<file path="src/rtl/m_loader_pkg.sv">
// m_loader_pkg: shared state encoding and frame constants for the program loader
package m_loader_pkg;
  typedef enum logic [2:0] {
    S_IDLE = 3'd0,
    S_LEN0 = 3'd1,
    S_LEN1 = 3'd2,
    S_DATA = 3'd3,
    S_CSUM = 3'd4,
    S_DONE = 3'd5,
    S_ERR  = 3'd6
  } state_e;
  localparam logic [7:0] SYNC_BYTE_DEF = 8'hA5;
  localparam int OFS_SYNC   = 0;
  localparam int OFS_LEN_LO = 1;
  localparam int OFS_LEN_HI = 2;
  localparam int OFS_DATA   = 3;
endpackage

</file>
<file path="src/rtl/m_loader_idle_timer.sv">
// m_idle_timer: saturating idle-cycle counter, expires at TIMEOUT (never when TIMEOUT==0)
module m_idle_timer #(
  parameter int TIMEOUT = 1000000
) (
  input  logic clk,
  input  logic rst_n,
  input  logic clr_i,
  input  logic en_i,
  output logic expired_o
);
  localparam int W = TIMEOUT > 0 ? $clog2(TIMEOUT + 1) : 1;
  localparam logic [W-1:0] LIMIT = W'(TIMEOUT);
  logic [W-1:0] cnt_q;
  always_ff @(posedge clk)
    if (!rst_n || clr_i) cnt_q <= '0;
    else if (en_i && cnt_q != LIMIT) cnt_q <= cnt_q + 1'b1;
  assign expired_o = (TIMEOUT != 0) && (cnt_q == LIMIT);
endmodule

</file>
<file path="src/rtl/m_program_loader.sv">
// m_program_loader: framed byte stream to instruction-memory writes, gates core clock enable
module m_program_loader
  import m_loader_pkg::*;
#(
  parameter int         ADDR_W    = 12,
  parameter int         MAX_WORDS = 4096,
  parameter logic [7:0] SYNC_BYTE = SYNC_BYTE_DEF,
  parameter int         TIMEOUT   = 1000000
) (
  input  logic              w_clk,
  input  logic              w_rst_n,
  input  logic              w_in_valid,
  input  logic [7:0]        w_in_data,
  output logic              w_in_ready,
  output logic              w_we,
  output logic [ADDR_W-1:0] w_addr,
  output logic [31:0]       w_wdata,
  output logic              w_ce,
  output logic              w_busy,
  output logic              w_err,
  output logic [ADDR_W:0]   w_nwords
);
  state_e state_q, state_d;
  logic [15:0] len_q, len_d;
  logic [7:0] csum_q, csum_d;
  logic [1:0] bcnt_q, bcnt_d;
  logic [23:0] word_q, word_d;
  logic [ADDR_W:0] idx_q, idx_d, nwords_q, nwords_d;
  logic we_q, we_d;
  logic [ADDR_W-1:0] addr_q, addr_d;
  logic [31:0] wdata_q, wdata_d;
  logic xfer, expired;
  assign w_in_ready = state_q != S_ERR;
  assign xfer = w_in_valid && w_in_ready;
  assign w_busy = state_q inside {S_LEN0, S_LEN1, S_DATA, S_CSUM};
  assign w_ce = state_q == S_DONE;
  assign w_err = state_q == S_ERR;
  assign w_we = we_q;
  assign w_addr = addr_q;
  assign w_wdata = wdata_q;
  assign w_nwords = nwords_q;
  m_idle_timer #(.TIMEOUT(TIMEOUT)) u_timer (
    .clk(w_clk),
    .rst_n(w_rst_n),
    .clr_i(xfer || state_d != state_q),
    .en_i(w_busy),
    .expired_o(expired)
  );
  always_comb begin
    state_d = state_q;
    len_d = len_q;
    csum_d = csum_q;
    bcnt_d = bcnt_q;
    word_d = word_q;
    idx_d = idx_q;
    nwords_d = nwords_q;
    we_d = 1'b0;
    addr_d = addr_q;
    wdata_d = wdata_q;
    case (state_q)
      S_IDLE, S_DONE: if (xfer && w_in_data == SYNC_BYTE) begin
        state_d = S_LEN0;
        csum_d = '0;
        bcnt_d = '0;
        idx_d = '0;
      end
      S_LEN0: if (xfer) begin
        state_d = S_LEN1;
        len_d = {8'h00, w_in_data};
        csum_d = csum_q ^ w_in_data;
      end
      S_LEN1: if (xfer) begin
        len_d = {w_in_data, len_q[7:0]};
        csum_d = csum_q ^ w_in_data;
        state_d = len_d > 16'(MAX_WORDS) ? S_ERR : len_d == 16'd0 ? S_CSUM : S_DATA;
      end
      S_DATA: if (xfer) begin
        csum_d = csum_q ^ w_in_data;
        bcnt_d = bcnt_q + 1'b1;
        word_d = {w_in_data, word_q[23:8]};
        // byte 3 completes the word; the write appears on the following cycle
        if (bcnt_q == 2'd3) begin
          we_d = 1'b1;
          wdata_d = {w_in_data, word_q};
          addr_d = idx_q[ADDR_W-1:0];
          idx_d = idx_q + 1'b1;
          state_d = 16'(idx_d) == len_q ? S_CSUM : S_DATA;
        end
      end
      S_CSUM: if (xfer) begin
        state_d = w_in_data == csum_q ? S_DONE : S_ERR;
        nwords_d = w_in_data == csum_q ? len_q[ADDR_W:0] : nwords_q;
      end
      default: ;
    endcase
    if (expired && w_busy) state_d = S_ERR;
  end
  always_ff @(posedge w_clk)
    if (!w_rst_n) begin
      state_q <= S_IDLE;
      len_q <= '0;
      csum_q <= '0;
      bcnt_q <= '0;
      word_q <= '0;
      idx_q <= '0;
      nwords_q <= '0;
      we_q <= 1'b0;
      addr_q <= '0;
      wdata_q <= '0;
    end else begin
      state_q <= state_d;
      len_q <= len_d;
      csum_q <= csum_d;
      bcnt_q <= bcnt_d;
      word_q <= word_d;
      idx_q <= idx_d;
      nwords_q <= nwords_d;
      we_q <= we_d;
      addr_q <= addr_d;
      wdata_q <= wdata_d;
    end
endmodule

</file>
<file path="config.mk">
export PLATFORM = ihp-sg13g2
export DESIGN_NAME = m_program_loader
export DESIGN_NICKNAME = d
export VERILOG_FILES = /design/src/rtl/m_loader_pkg.sv /design/src/rtl/m_loader_idle_timer.sv /design/src/rtl/m_program_loader.sv
export SDC_FILE = /design/constraint.sdc
export NUM_CORES = 1
export LEC_CHECK = 0
export BUFFER_PORTS_ARGS = -buffer_cell sg13g2_buf_2
export CAP_MARGIN = 20
export CELL_PAD_IN_SITES_DETAIL_PLACEMENT = 1
export CELL_PAD_IN_SITES_GLOBAL_PLACEMENT = 2
export CORE_MARGIN = 24
export CORE_UTILIZATION = 36
export DETAILED_ROUTE_END_ITERATION = 16
export GPL_TIMING_DRIVEN = 1
export PLACE_DENSITY_LB_ADDON = 0.1
export SLEW_MARGIN = 20
export SYNTH_ARGS = -nofsm -noshare
export SYNTH_HDL_FRONTEND = slang
export SYNTH_SLANG_ARGS = --single-unit
</file>
<file path="constraint.sdc">
create_clock -name w_clk -period 1.3 [get_ports w_clk]
set_input_delay 0.13 -clock w_clk [delete_from_list [all_inputs] [get_ports w_clk]]
set_output_delay 0.13 -clock w_clk [all_outputs]
set_load 0.02 [all_outputs]
</file>
==> results of run 1 <==
-- cells in the final DEF (no fill, tap or decap), types with 32 or more instances in the layout --
cell      instances
nand2_1         161
buf_1           149
tiehi           144
dfrbpq_1        133
a21oi_1         106
buf_2           105
o21ai_1          63
buf_8            58
nor2_1           50
inv_1            32
-- layer usage --
metal,up-vias,global-route usage (%)
Metal5,-,0
Metal4,2,0
Metal3,57,11.1
Metal2,2962,18.4
Metal1,3651,-
-- how the worst max path moves through the flow --
stage | cells after the start | slack (ns) | end | startpoint
floorplan | 8 | -0.04 | state_q[2]$_SDFF_PN0_ | idx_q[2]$_SDFFE_PN0P_
global placement | 9 | -0.15 | w_nwords[11]$_SDFFE_PN0P_ | w_in_data[6]
detailed placement | 9 | -0.18 | state_q[0]$_SDFF_PN0_ | w_in_data[6]
CTS | 7 | -0.15 | state_q[0]$_SDFF_PN0_ | idx_q[3]$_SDFFE_PN0P_
global route | 8 | -0.26 | state_q[0]$_SDFF_PN0_ | idx_q[3]$_SDFFE_PN0P_
finish | 8 | -0.16 | state_q[0]$_SDFF_PN0_ | idx_q[3]$_SDFFE_PN0P_
-- power groups by stage --
stage / Sequential [mW] / Clock, mW / Combinational [mW]
floorplan: 6.05 / 0 / 0.122
global placement: 6.05 / 0 / 0.214
detailed placement: 6.05 / 0 / 0.214
CTS: 6.00 / 5.41 / 0.220
global route: 6.00 / 5.67 / 0.268
finish: 6.00 / 5.33 / 0.235
-- final cells by class --
class                           count  area share [%]
Sequential cell                   144            38.1
Multi-Input combinational cell    599            31.0
Timing Repair Buffer              298            16.3
Clock buffer                       49            8.10
Tie cell                          144            5.63
Clock inverter                     16           0.469
Inverter                           16           0.469
-- what timing repair did --
action                     in CTS  in global routing
hold endpoints to repair        4                  0
hold buffers                    1                  0
setup buffers                  17                 21
pin swaps                      15                 43
resized for setup              40                 52
setup endpoints to repair     105                120
-- per-stage QoR --
stage          worst slack (ns)  cells  area (um^2)  utilization, %  total power [mW]
2_1_floorplan           -0.0442    976        14400               -              6.17
3_3_place_gp             -0.147   1174        16200            44.5              6.27
3_5_place_dp             -0.185   1174        16200            44.5              6.27
4_1_cts                  -0.150   1255        18100            49.8              11.6
5_1_grt                  -0.260   1266        18600            51.1              11.9
6_report                 -0.157   1266        18600            51.1              11.6
-- sequential cells by signal, summed over array words and instances, names as in the netlist, 3 cells and up --
signal / count
w_addr: 12
idx_q: 13
len_q: 16
w_wdata: 32
state_q: 3
u_timer.cnt_q: 20
word_q: 24
csum_q: 8
w_nwords: 13
-- kinds of logic after synthesis --
| group | after synthesis | share of synthesized area, % |
|---|---|---|
| and+or+nand+nor | 365 | 23.2 |
| xor gates and xnor gates | 36 | 3.90 |
| buffers and inverters | 89 | 5.37 |
| other | 1 | 0.0542 |
| DFF | 144 | 52.7 |
| muxes | 14 | 1.90 |
| AOI/OAI and AO/OA | 184 | 12.9 |
-- critical path, stage by stage, from the launching register on --
cell	delay, ns
dfrbpq_1	0.19
nand4_1	0.15
buf_4	0.12
nor4_2	0.18
buf_2	0.14
nor3_2	0.04
nor4_2	0.21
nor4_2	0.10
a221oi_1	0.18
==> results.sh, run 1 <==
export IMPL_status="complete, but fails checks"
export IMPL_violations="fanout limit, setup timing"
export IMPL_grt_max_degree=17
export IMPL_dr_pass1_iters=4
export IMPL_grt_ovfl_total=0
export IMPL_antenna_left=0
export IMPL_clkSlewWorstSetupHoldPaths_ns=0.03
export IMPL_fillers=2476
export IMPL_cts_inserted_buffers=49
export IMPL_viasPerCell=5.27
export IMPL_routedWlPerCell_um=24.5
export IMPL_synth_warnings=1
export IMPL_hold_viol=0
export IMPL_power_switching_mw=1.81
export IMPL_reg2reg_from="idx_q[3]$_SDFFE_PN0P_"
export IMPL_wl_metal2_mm=17.5
export IMPL_die_height_um=241
export IMPL_synth_area_mm2=0.0134
export IMPL_maxCapViolCount=0
export IMPL_antenna_found_initial=0
export IMPL_start_util_pct=36.8
export IMPL_setup_ws_ns=-0.157
export IMPL_worst_r2r_cell_count=8
export IMPL_pin_count=73
export IMPL_tightest_slew_ns=0.210
export IMPL_drv_fanout=1
export IMPL_htree_num_levels=5
export IMPL_die_area_mm2=0.0580
export IMPL_clk_latency_ns=0.37
export IMPL_whs_ns=0.0419
export IMPL_routed_wl_metal3_mm=13.1
export IMPL_internal_power_mw=9.76
export IMPL_synth_common_cells="nand2_1, dfrbpq_1, a21oi_1"
export IMPL_drc=0
export IMPL_rsz0062_at_grt="yes"
export IMPL_crit_required_ns=1.51
export IMPL_comb_power_share_pct=2.0
export IMPL_fp_row_count=50
export IMPL_cts_tree="built"
export IMPL_ys_flop_type="dfrbpq_1"
export IMPL_wl_metal4_um=351
export IMPL_track_usage_pct=7.17
export IMPL_first_global_vias=7247
export IMPL_wirelength_mm=31.0
export IMPL_crit_arrival_ns=1.67
export IMPL_p_leak_nw=1110
export IMPL_switching_share_pct=15.7
export IMPL_slew_headroom_pct=91.6
export IMPL_yosysMostFrequentCell="nand2_1"
export IMPL_num_vias=6672
export IMPL_clock_path_buffers=3
export IMPL_die_x_um=241
export IMPL_pwr_share_seq_pct=51.9
export IMPL_top_layer="Metal5"
export IMPL_ir_drop_mv=9.87
export IMPL_hp_start="w_in_valid"
export IMPL_finalCritPeriodShare_pct=112
export IMPL_setup_viol=16
export IMPL_gp_congestion=0.498
export IMPL_taps=0
export IMPL_slew_violations=0
export IMPL_end_kind="flop"
export IMPL_grt_pass1_wl_mm=48.7
export IMPL_p_clk_share_pct=46.1
export IMPL_cts_sinks=144
export IMPL_drive_gt1_share_pct=19.0
export IMPL_dr_first_iter_drc_count=246
export IMPL_syn_inst=833
export IMPL_min_path_type="primary input to flop"
export IMPL_root_buffer="buf_8"
export IMPL_synth_top_area_cell="dfrbpq_1"
export IMPL_area_sequential_mm2=0.00707
export IMPL_nets=1263
export IMPL_syn_area_per_cell_um2=16.1
export IMPL_fmax_mhz=686
export IMPL_cp_start_kind="flop"
export IMPL_synth_top_area_share_pct=52.7
export IMPL_coreArea_mm2=0.0364
export IMPL_num_antenna_cells=0
export IMPL_synth_seq_cells=144
export IMPL_whs_path_depth=4
export IMPL_ys_types=33
export IMPL_hpwl_mm=24.0
export IMPL_portBuffers=72
export IMPL_min_period_ns=1.46
export IMPL_r2r_end="state_q[0]$_SDFF_PN0_"
export IMPL_finalClockSkew_ns=0.00375
export IMPL_min_to="bcnt_q[1]$_SDFFE_PN0P_"
export IMPL_reg2reg_setup_slack_ns=-0.16
export IMPL_path_class="flop to flop"
export IMPL_multi_input_area_mm2=0.00575
export IMPL_fin_tns_setup_ns=-1.14
export IMPL_path_max_fanout=4
export IMPL_ys_seq_area_share_pct=52.7
export IMPL_yosys_top_cells_area="dfrbpq_1, nand2_1, a21oi_1, o21ai_1, buf_1"
export IMPL_p_per_area_mw_per_mm2=623
export IMPL_area_delta_synth_final_pct=38.7
Power figures use the tool's default switching activity.
==> run 2, diff against run 1 <==
--- a/config.mk
+++ b/config.mk
@@ -8,11 +8,11 @@
 export BUFFER_PORTS_ARGS = -buffer_cell sg13g2_buf_2
 export CAP_MARGIN = 20
 export CELL_PAD_IN_SITES_DETAIL_PLACEMENT = 1
-export CELL_PAD_IN_SITES_GLOBAL_PLACEMENT = 2
+export CELL_PAD_IN_SITES_GLOBAL_PLACEMENT = 1
 export CORE_MARGIN = 24
-export CORE_UTILIZATION = 36
+export CORE_UTILIZATION = 47
 export DETAILED_ROUTE_END_ITERATION = 16
-export GPL_TIMING_DRIVEN = 1
+export GPL_TIMING_DRIVEN = 0
 export PLACE_DENSITY_LB_ADDON = 0.1
 export SLEW_MARGIN = 20
 export SYNTH_ARGS = -nofsm -noshare
==> constraint.sdc (replaced) <==
create_clock -name w_clk -period 1.45 [get_ports w_clk]
set_input_delay 0.145 -clock w_clk [delete_from_list [all_inputs] [get_ports w_clk]]
set_output_delay 0.145 -clock w_clk [all_outputs]
set_load 0.02 [all_outputs]
==> results.sh, run 2 (synthesis results as in run 1) <==
export IMPL_status="complete, but fails checks"
export IMPL_violations="fanout limit, setup timing"
export IMPL_clk_latency_ns=0.37
export IMPL_finalClockSkew_ns=0.00691
export IMPL_taps=0
export IMPL_slew_violations=0
export IMPL_setup_viol=4
export IMPL_whs_ns=0.00946
export IMPL_coreArea_mm2=0.0280
export IMPL_worst_r2r_cell_count=10
export IMPL_slew_headroom_pct=89.1
export IMPL_slowest_delay_ns=0.19
export IMPL_dp_slack_ns=-0.537
export IMPL_viasPerCell=5.62
export IMPL_maxCapViolCount=0
export IMPL_reg2reg_setup_slack_ns=-0.07
export IMPL_gp_congestion=0.513
export IMPL_final_cells=1216
export IMPL_min_period_ns=1.52
export IMPL_reg2reg_from="idx_q[5]$_SDFFE_PN0P_"
export IMPL_setup_ws_ns=-0.0702
export IMPL_antenna_found_initial=0
export IMPL_critical_path_cell_chain="buf_8 > nand4_1 > buf_2 > nor4_2 > buf_2 > buf_2 > nor3_2 > nor4_2 > nor4_2 > a221oi_1"
export IMPL_htree_num_levels=5
export IMPL_pin_count=73
export IMPL_grt_max_degree=17
export IMPL_path_class="flop to flop"
export IMPL_hpwl_mm=23.7
export IMPL_ir_drop_mv=9.81
export IMPL_cts_tree="built"
export IMPL_num_antenna_cells=0
export IMPL_fmax_mhz=658
export IMPL_p_leak_nw=609
export IMPL_start_util_pct=47.8
export IMPL_dr_pass1_iters=4
export IMPL_drv_fanout=1
export IMPL_p_per_area_mw_per_mm2=579
export IMPL_fp_row_count=44
export IMPL_dr_first_iter_drc_count=364
export IMPL_end_kind="flop"
export IMPL_final_common_cell="nand2_1"
export IMPL_critPathLaunch="idx_q[5]$_SDFFE_PN0P_"
export IMPL_path_buf_inv=4
export IMPL_grt_pass1_wl_mm=50.4
export IMPL_clock_path_buffers=3
export IMPL_cts_inserted_buffers=49
export IMPL_drive_gt1_share_pct=17.6
export IMPL_crit_arrival_ns=1.74
export IMPL_rsz0062_at_grt="yes"
export IMPL_nets=1213
export IMPL_power_total_mw=10.4
export IMPL_grt_ovfl_total=0
export IMPL_cp_start_kind="flop"
export IMPL_crit_required_ns=1.67
export IMPL_area_delta_synth_final_pct=33.9
export IMPL_path_max_fanout=7
export IMPL_dp_cells=1095
export IMPL_min_path_type="primary input to flop"
export IMPL_r2r_end="state_q[1]$_SDFF_PN0_"
export IMPL_fillers=1868
export IMPL_wirelength_mm=32.9
export IMPL_critPathCapture="state_q[1]$_SDFF_PN0_"
export IMPL_die_height_um=217
export IMPL_die_area_mm2=0.0470
export IMPL_routedWlPerCell_um=27.1
export IMPL_first_global_vias=7109
export IMPL_layout_common_cells="nand2_1, tiehi, dfrbpq_1"
export IMPL_hold_viol=0
export IMPL_drc=0
export IMPL_cts_sinks=144
export IMPL_die_x_um=217
export IMPL_tightest_slew_ns=0.274
export IMPL_largest_reg_flops=32
export IMPL_num_vias=6829
export IMPL_crit_family="simple AND/OR/NAND/NOR gates"
export IMPL_track_usage_pct=9.17
export IMPL_antenna_left=0
export IMPL_clkSlewWorstSetupHoldPaths_ns=0.03
export IMPL_path_depth=10
export IMPL_portBuffers=65
export IMPL_critical_path_slowest_cell="dfrbpq_2"
export IMPL_root_buffer="buf_8"
export IMPL_finalCritPeriodShare_pct=105
==> run 2: report_power, final <==
| part | internal [mW] | total [mW] | switching [mW] |
|---|---|---|---|
| clock network | 3.30 | 4.79 | 1.49 |
| logic | 0.0491 | 0.205 | 0.155 |
| registers | 5.38 | 5.38 | 0.000389 |
==> run 2: worst min-delay path by stage <==
stage | start | to | slack (ns) | cells past startpoint
2_1_floorplan | word_q[0]$_SDFFE_PN0P_ | w_wdata[0]$_SDFFE_PN0P_ | 0.27 | 2
3_3_place_gp | w_addr[5]$_SDFFE_PN0P_ | w_addr[5]$_SDFFE_PN0P_ | 0.29 | 2
3_5_place_dp | w_wdata[8]$_SDFFE_PN0P_ | w_wdata[8]$_SDFFE_PN0P_ | 0.29 | 2
4_1_cts | w_in_data[2] | len_q[10]$_SDFFE_PN0P_ | 0.008 | 3
5_1_grt | w_in_data[2] | len_q[10]$_SDFFE_PN0P_ | 0.01 | 3
6_report | w_in_data[2] | len_q[10]$_SDFFE_PN0P_ | 0.009 | 3
==> run 2: worst register-to-register path, delay by kind of cell (launching register included) <==
family	cells	stage delay (ns)
AO/OA/AOI/OAI	1	0.17
flip-flops	1	0.19
AND/OR/NAND/NOR	5	0.58
buffers and inverters	4	0.44
==> run 2: timing repair <==
action	4_1_cts	5_1_grt
endpoints found under the hold margin	3	0
pin swaps	21	30
hold buffers	3	0
endpoints found under the setup margin	118	106
resized for setup	66	46
setup buffers	33	30
==> run 2: routing by layer <==
layer	vias up	global-route usage [%]	wire length (um)
Metal1	3547	-	-
Metal2	3148	24.0	18200
Metal3	134	13.7	13700
Metal4	0	0.111	983
Metal5	-	0	0
==> run 2: per-stage QoR <==
| step | TNS (ns) | utilization, % | instance area, um^2 |
|---|---|---|---|
| final | -0.181 | 64.0 | 17900 |
| after global placement | -14.87 | 53.6 | 15000 |
| after CTS | -0.121 | 62.6 | 17500 |
| after global routing | -0.809 | 64.0 | 17900 |
| after detailed placement | -43.17 | 55.0 | 15400 |
| after floorplan | 0 | - | 14400 |
==> run 2: layout make-up <==
| class | instances | area, um^2 | area share, % |
|---|---|---|---|
| buffer | 64 | 586 | 3.27 |
| clock buffer | 49 | 1500 | 8.39 |
| clock inverter | 16 | 87.1 | 0.486 |
| inverter | 16 | 87.1 | 0.486 |
| multi-input combinational | 599 | 5760 | 32.1 |
| sequential | 144 | 7070 | 39.5 |
| tie | 144 | 1050 | 5.83 |
| timing repair buffer | 184 | 1780 | 9.94 |
==> run 3, diff against run 2 <==
--- a/config.mk
+++ b/config.mk
@@ -9,10 +9,12 @@
 export CAP_MARGIN = 20
 export CELL_PAD_IN_SITES_DETAIL_PLACEMENT = 1
 export CELL_PAD_IN_SITES_GLOBAL_PLACEMENT = 1
+export CORE_ASPECT_RATIO = 0.7
 export CORE_MARGIN = 24
 export CORE_UTILIZATION = 47
 export DETAILED_ROUTE_END_ITERATION = 16
 export GPL_TIMING_DRIVEN = 0
+export MAX_ROUTING_LAYER = Metal4
 export PLACE_DENSITY_LB_ADDON = 0.1
 export SLEW_MARGIN = 20
 export SYNTH_ARGS = -nofsm -noshare
==> results.sh, run 3 (synthesis results as in run 1) <==
export IMPL_root_buffer="buf_8"
export IMPL_p_leak_nw=575
export IMPL_slowest_delay_ns=0.21
export IMPL_start_util_pct=48.8
export IMPL_slew_violations=0
export IMPL_multi_input_area_mm2=0.00577
export IMPL_dr_first_iter_drc_count=408
export IMPL_critical_path_cell_chain="buf_8 > nand4_1 > buf_2 > nor4_2 > buf_2 > nor4_2 > nor4_2 > nor4_2 > buf_2 > a221oi_1"
export IMPL_maxCapViolCount=0
export IMPL_wl_metal2_mm=18.1
export IMPL_grt_ovfl_total=0
export IMPL_critPathLaunch="idx_q[2]$_SDFFE_PN0P_"
export IMPL_violations="fanout limit, setup timing"
export IMPL_routed_wl_metal3_mm=16.0
export IMPL_antenna_found_initial=0
export IMPL_hp_start="w_in_data[0]"
export IMPL_num_antenna_cells=0
export IMPL_die_area_mm2=0.0473
export IMPL_slew_headroom_pct=88.7
export IMPL_num_vias=6962
export IMPL_largest_reg_flops=32
export IMPL_tightest_slew_ns=0.284
export IMPL_cp_start_kind="flop"
export IMPL_finalClockSkew_ns=0.0152
export IMPL_end_kind="flop"
export IMPL_pin_count=73
export IMPL_drv_fanout=1
export IMPL_crit_family="simple AND/OR/NAND/NOR gates"
export IMPL_gp_congestion=0.615
export IMPL_fillers=1799
export IMPL_area_delta_synth_final_pct=33.5
export IMPL_wirelength_mm=34.8
export IMPL_crit_arrival_ns=1.76
export IMPL_antenna_left=0
export IMPL_reg2reg_from="idx_q[2]$_SDFFE_PN0P_"
export IMPL_final_common_cell="nand2_1"
export IMPL_hold_viol=0
export IMPL_setup_ws_ns=-0.0834
export IMPL_path_class="flop to flop"
export IMPL_drive_gt1_share_pct=17.5
export IMPL_die_height_um=189
export IMPL_nets=1208
export IMPL_wl_metal4_um=661
export IMPL_rsz0062_at_grt="yes"
export IMPL_area_sequential_mm2=0.00707
export IMPL_crit_top_cell="nor4_2"
export IMPL_clock_path_buffers=3
export IMPL_status="complete, but fails checks"
export IMPL_setup_viol=3
export IMPL_coreArea_mm2=0.0274
export IMPL_finalCritPeriodShare_pct=106
export IMPL_crit_required_ns=1.67
export IMPL_track_usage_pct=13.1
export IMPL_critical_path_slowest_cell="nor4_2"
export IMPL_path_max_fanout=5
export IMPL_portBuffers=65
export IMPL_clk_latency_ns=0.38
export IMPL_min_path_type="primary input to flop"
export IMPL_viasPerCell=5.75
export IMPL_htree_num_levels=5
export IMPL_grt_max_degree=17
export IMPL_first_global_vias=7376
export IMPL_cts_tree="built"
export IMPL_hpwl_mm=24.5
export IMPL_final_cell_area_mm2=0.0179
export IMPL_layout_common_cells="nand2_1, tiehi, dfrbpq_1"
export IMPL_fmax_mhz=652
export IMPL_grt_pass1_wl_mm=52.6
export IMPL_whs_ns=0.00260
export IMPL_clkSlewWorstSetupHoldPaths_ns=0.03
export IMPL_top_layer="Metal4"
export IMPL_drc=0
export IMPL_dr_pass1_iters=4
export IMPL_die_x_um=250
export IMPL_post_dp_cell_area_mm2=0.0154
export IMPL_taps=0
export IMPL_fp_row_count=36
export IMPL_min_period_ns=1.53
export IMPL_routedWlPerCell_um=28.7
export IMPL_ir_drop_mv=10.5
export IMPL_path_buf_inv=4
export IMPL_cts_inserted_buffers=49
export IMPL_p_per_area_mw_per_mm2=582
export IMPL_cts_sinks=144
## run 3: metrics by stage
stage                     setup TNS [ns]  util, %  setup slack [ns]  total power, mW  std cells
after floorplan                        0        -            0.0486             5.54        976
after global placement            -14.07     54.7            -0.269             5.58       1041
after detailed placement          -34.66     56.2            -0.529             5.61       1095
after CTS                         -0.189     63.9           -0.0619             10.4       1194
after global routing              -0.890     65.1            -0.263             10.7       1211
final                             -0.215     65.1           -0.0834             10.4       1211
## run 3: report_power, final
part	internal, mW	switching (mW)
clock network	3.30	1.50
registers	5.38	0.000387
logic	0.0503	0.163
## run 3: timing repair
action                     in CTS  in global routing
hold endpoints to repair        4                  0
pin swaps                      19                 24
resized for setup              56                 43
hold buffers                    4                  0
setup endpoints to repair     114                100
setup buffers                  34                 24
## run 3: final cells by class
type                            count  area share [%]
Inverter                           16           0.487
Clock buffer                       49            8.42
Tie cell                          144            5.85
Multi-Input combinational cell    599            32.3
Timing Repair Buffer              177            9.32
Sequential cell                   144            39.6
Clock inverter                     16           0.487
Buffer                             66            3.59
## run 3: worst paths after layout
check / end / slack (ns) / depth (start not counted)
setup / recovery: state_q[0]$_SDFF_PN0_ / -0.08 / 10
hold / removal: w_wdata[24]$_SDFFE_PN0P_ / 0.003 / 3
hold reg to reg: w_addr[5]$_SDFFE_PN0P_ / 0.29 / 2
setup reg to reg: state_q[0]$_SDFF_PN0_ / -0.08 / 10
## run 3: routing by layer
| metal | GRT usage, % | vias up |
|---|---|---|
| Metal1 | - | 3530 |
| Metal2 | 22.0 | 3297 |
| Metal3 | 16.4 | 135 |
| Metal4 | 0.100 | 0 |
| Metal5 | - | - |
## run 3: tightest hold or removal path: cells and delay by family
family                 cells  cell delay, ns
and+or+nand+nor            1            0.05
buffers and inverters      1            0.08
AOI/OAI and AO/OA          1            0.05
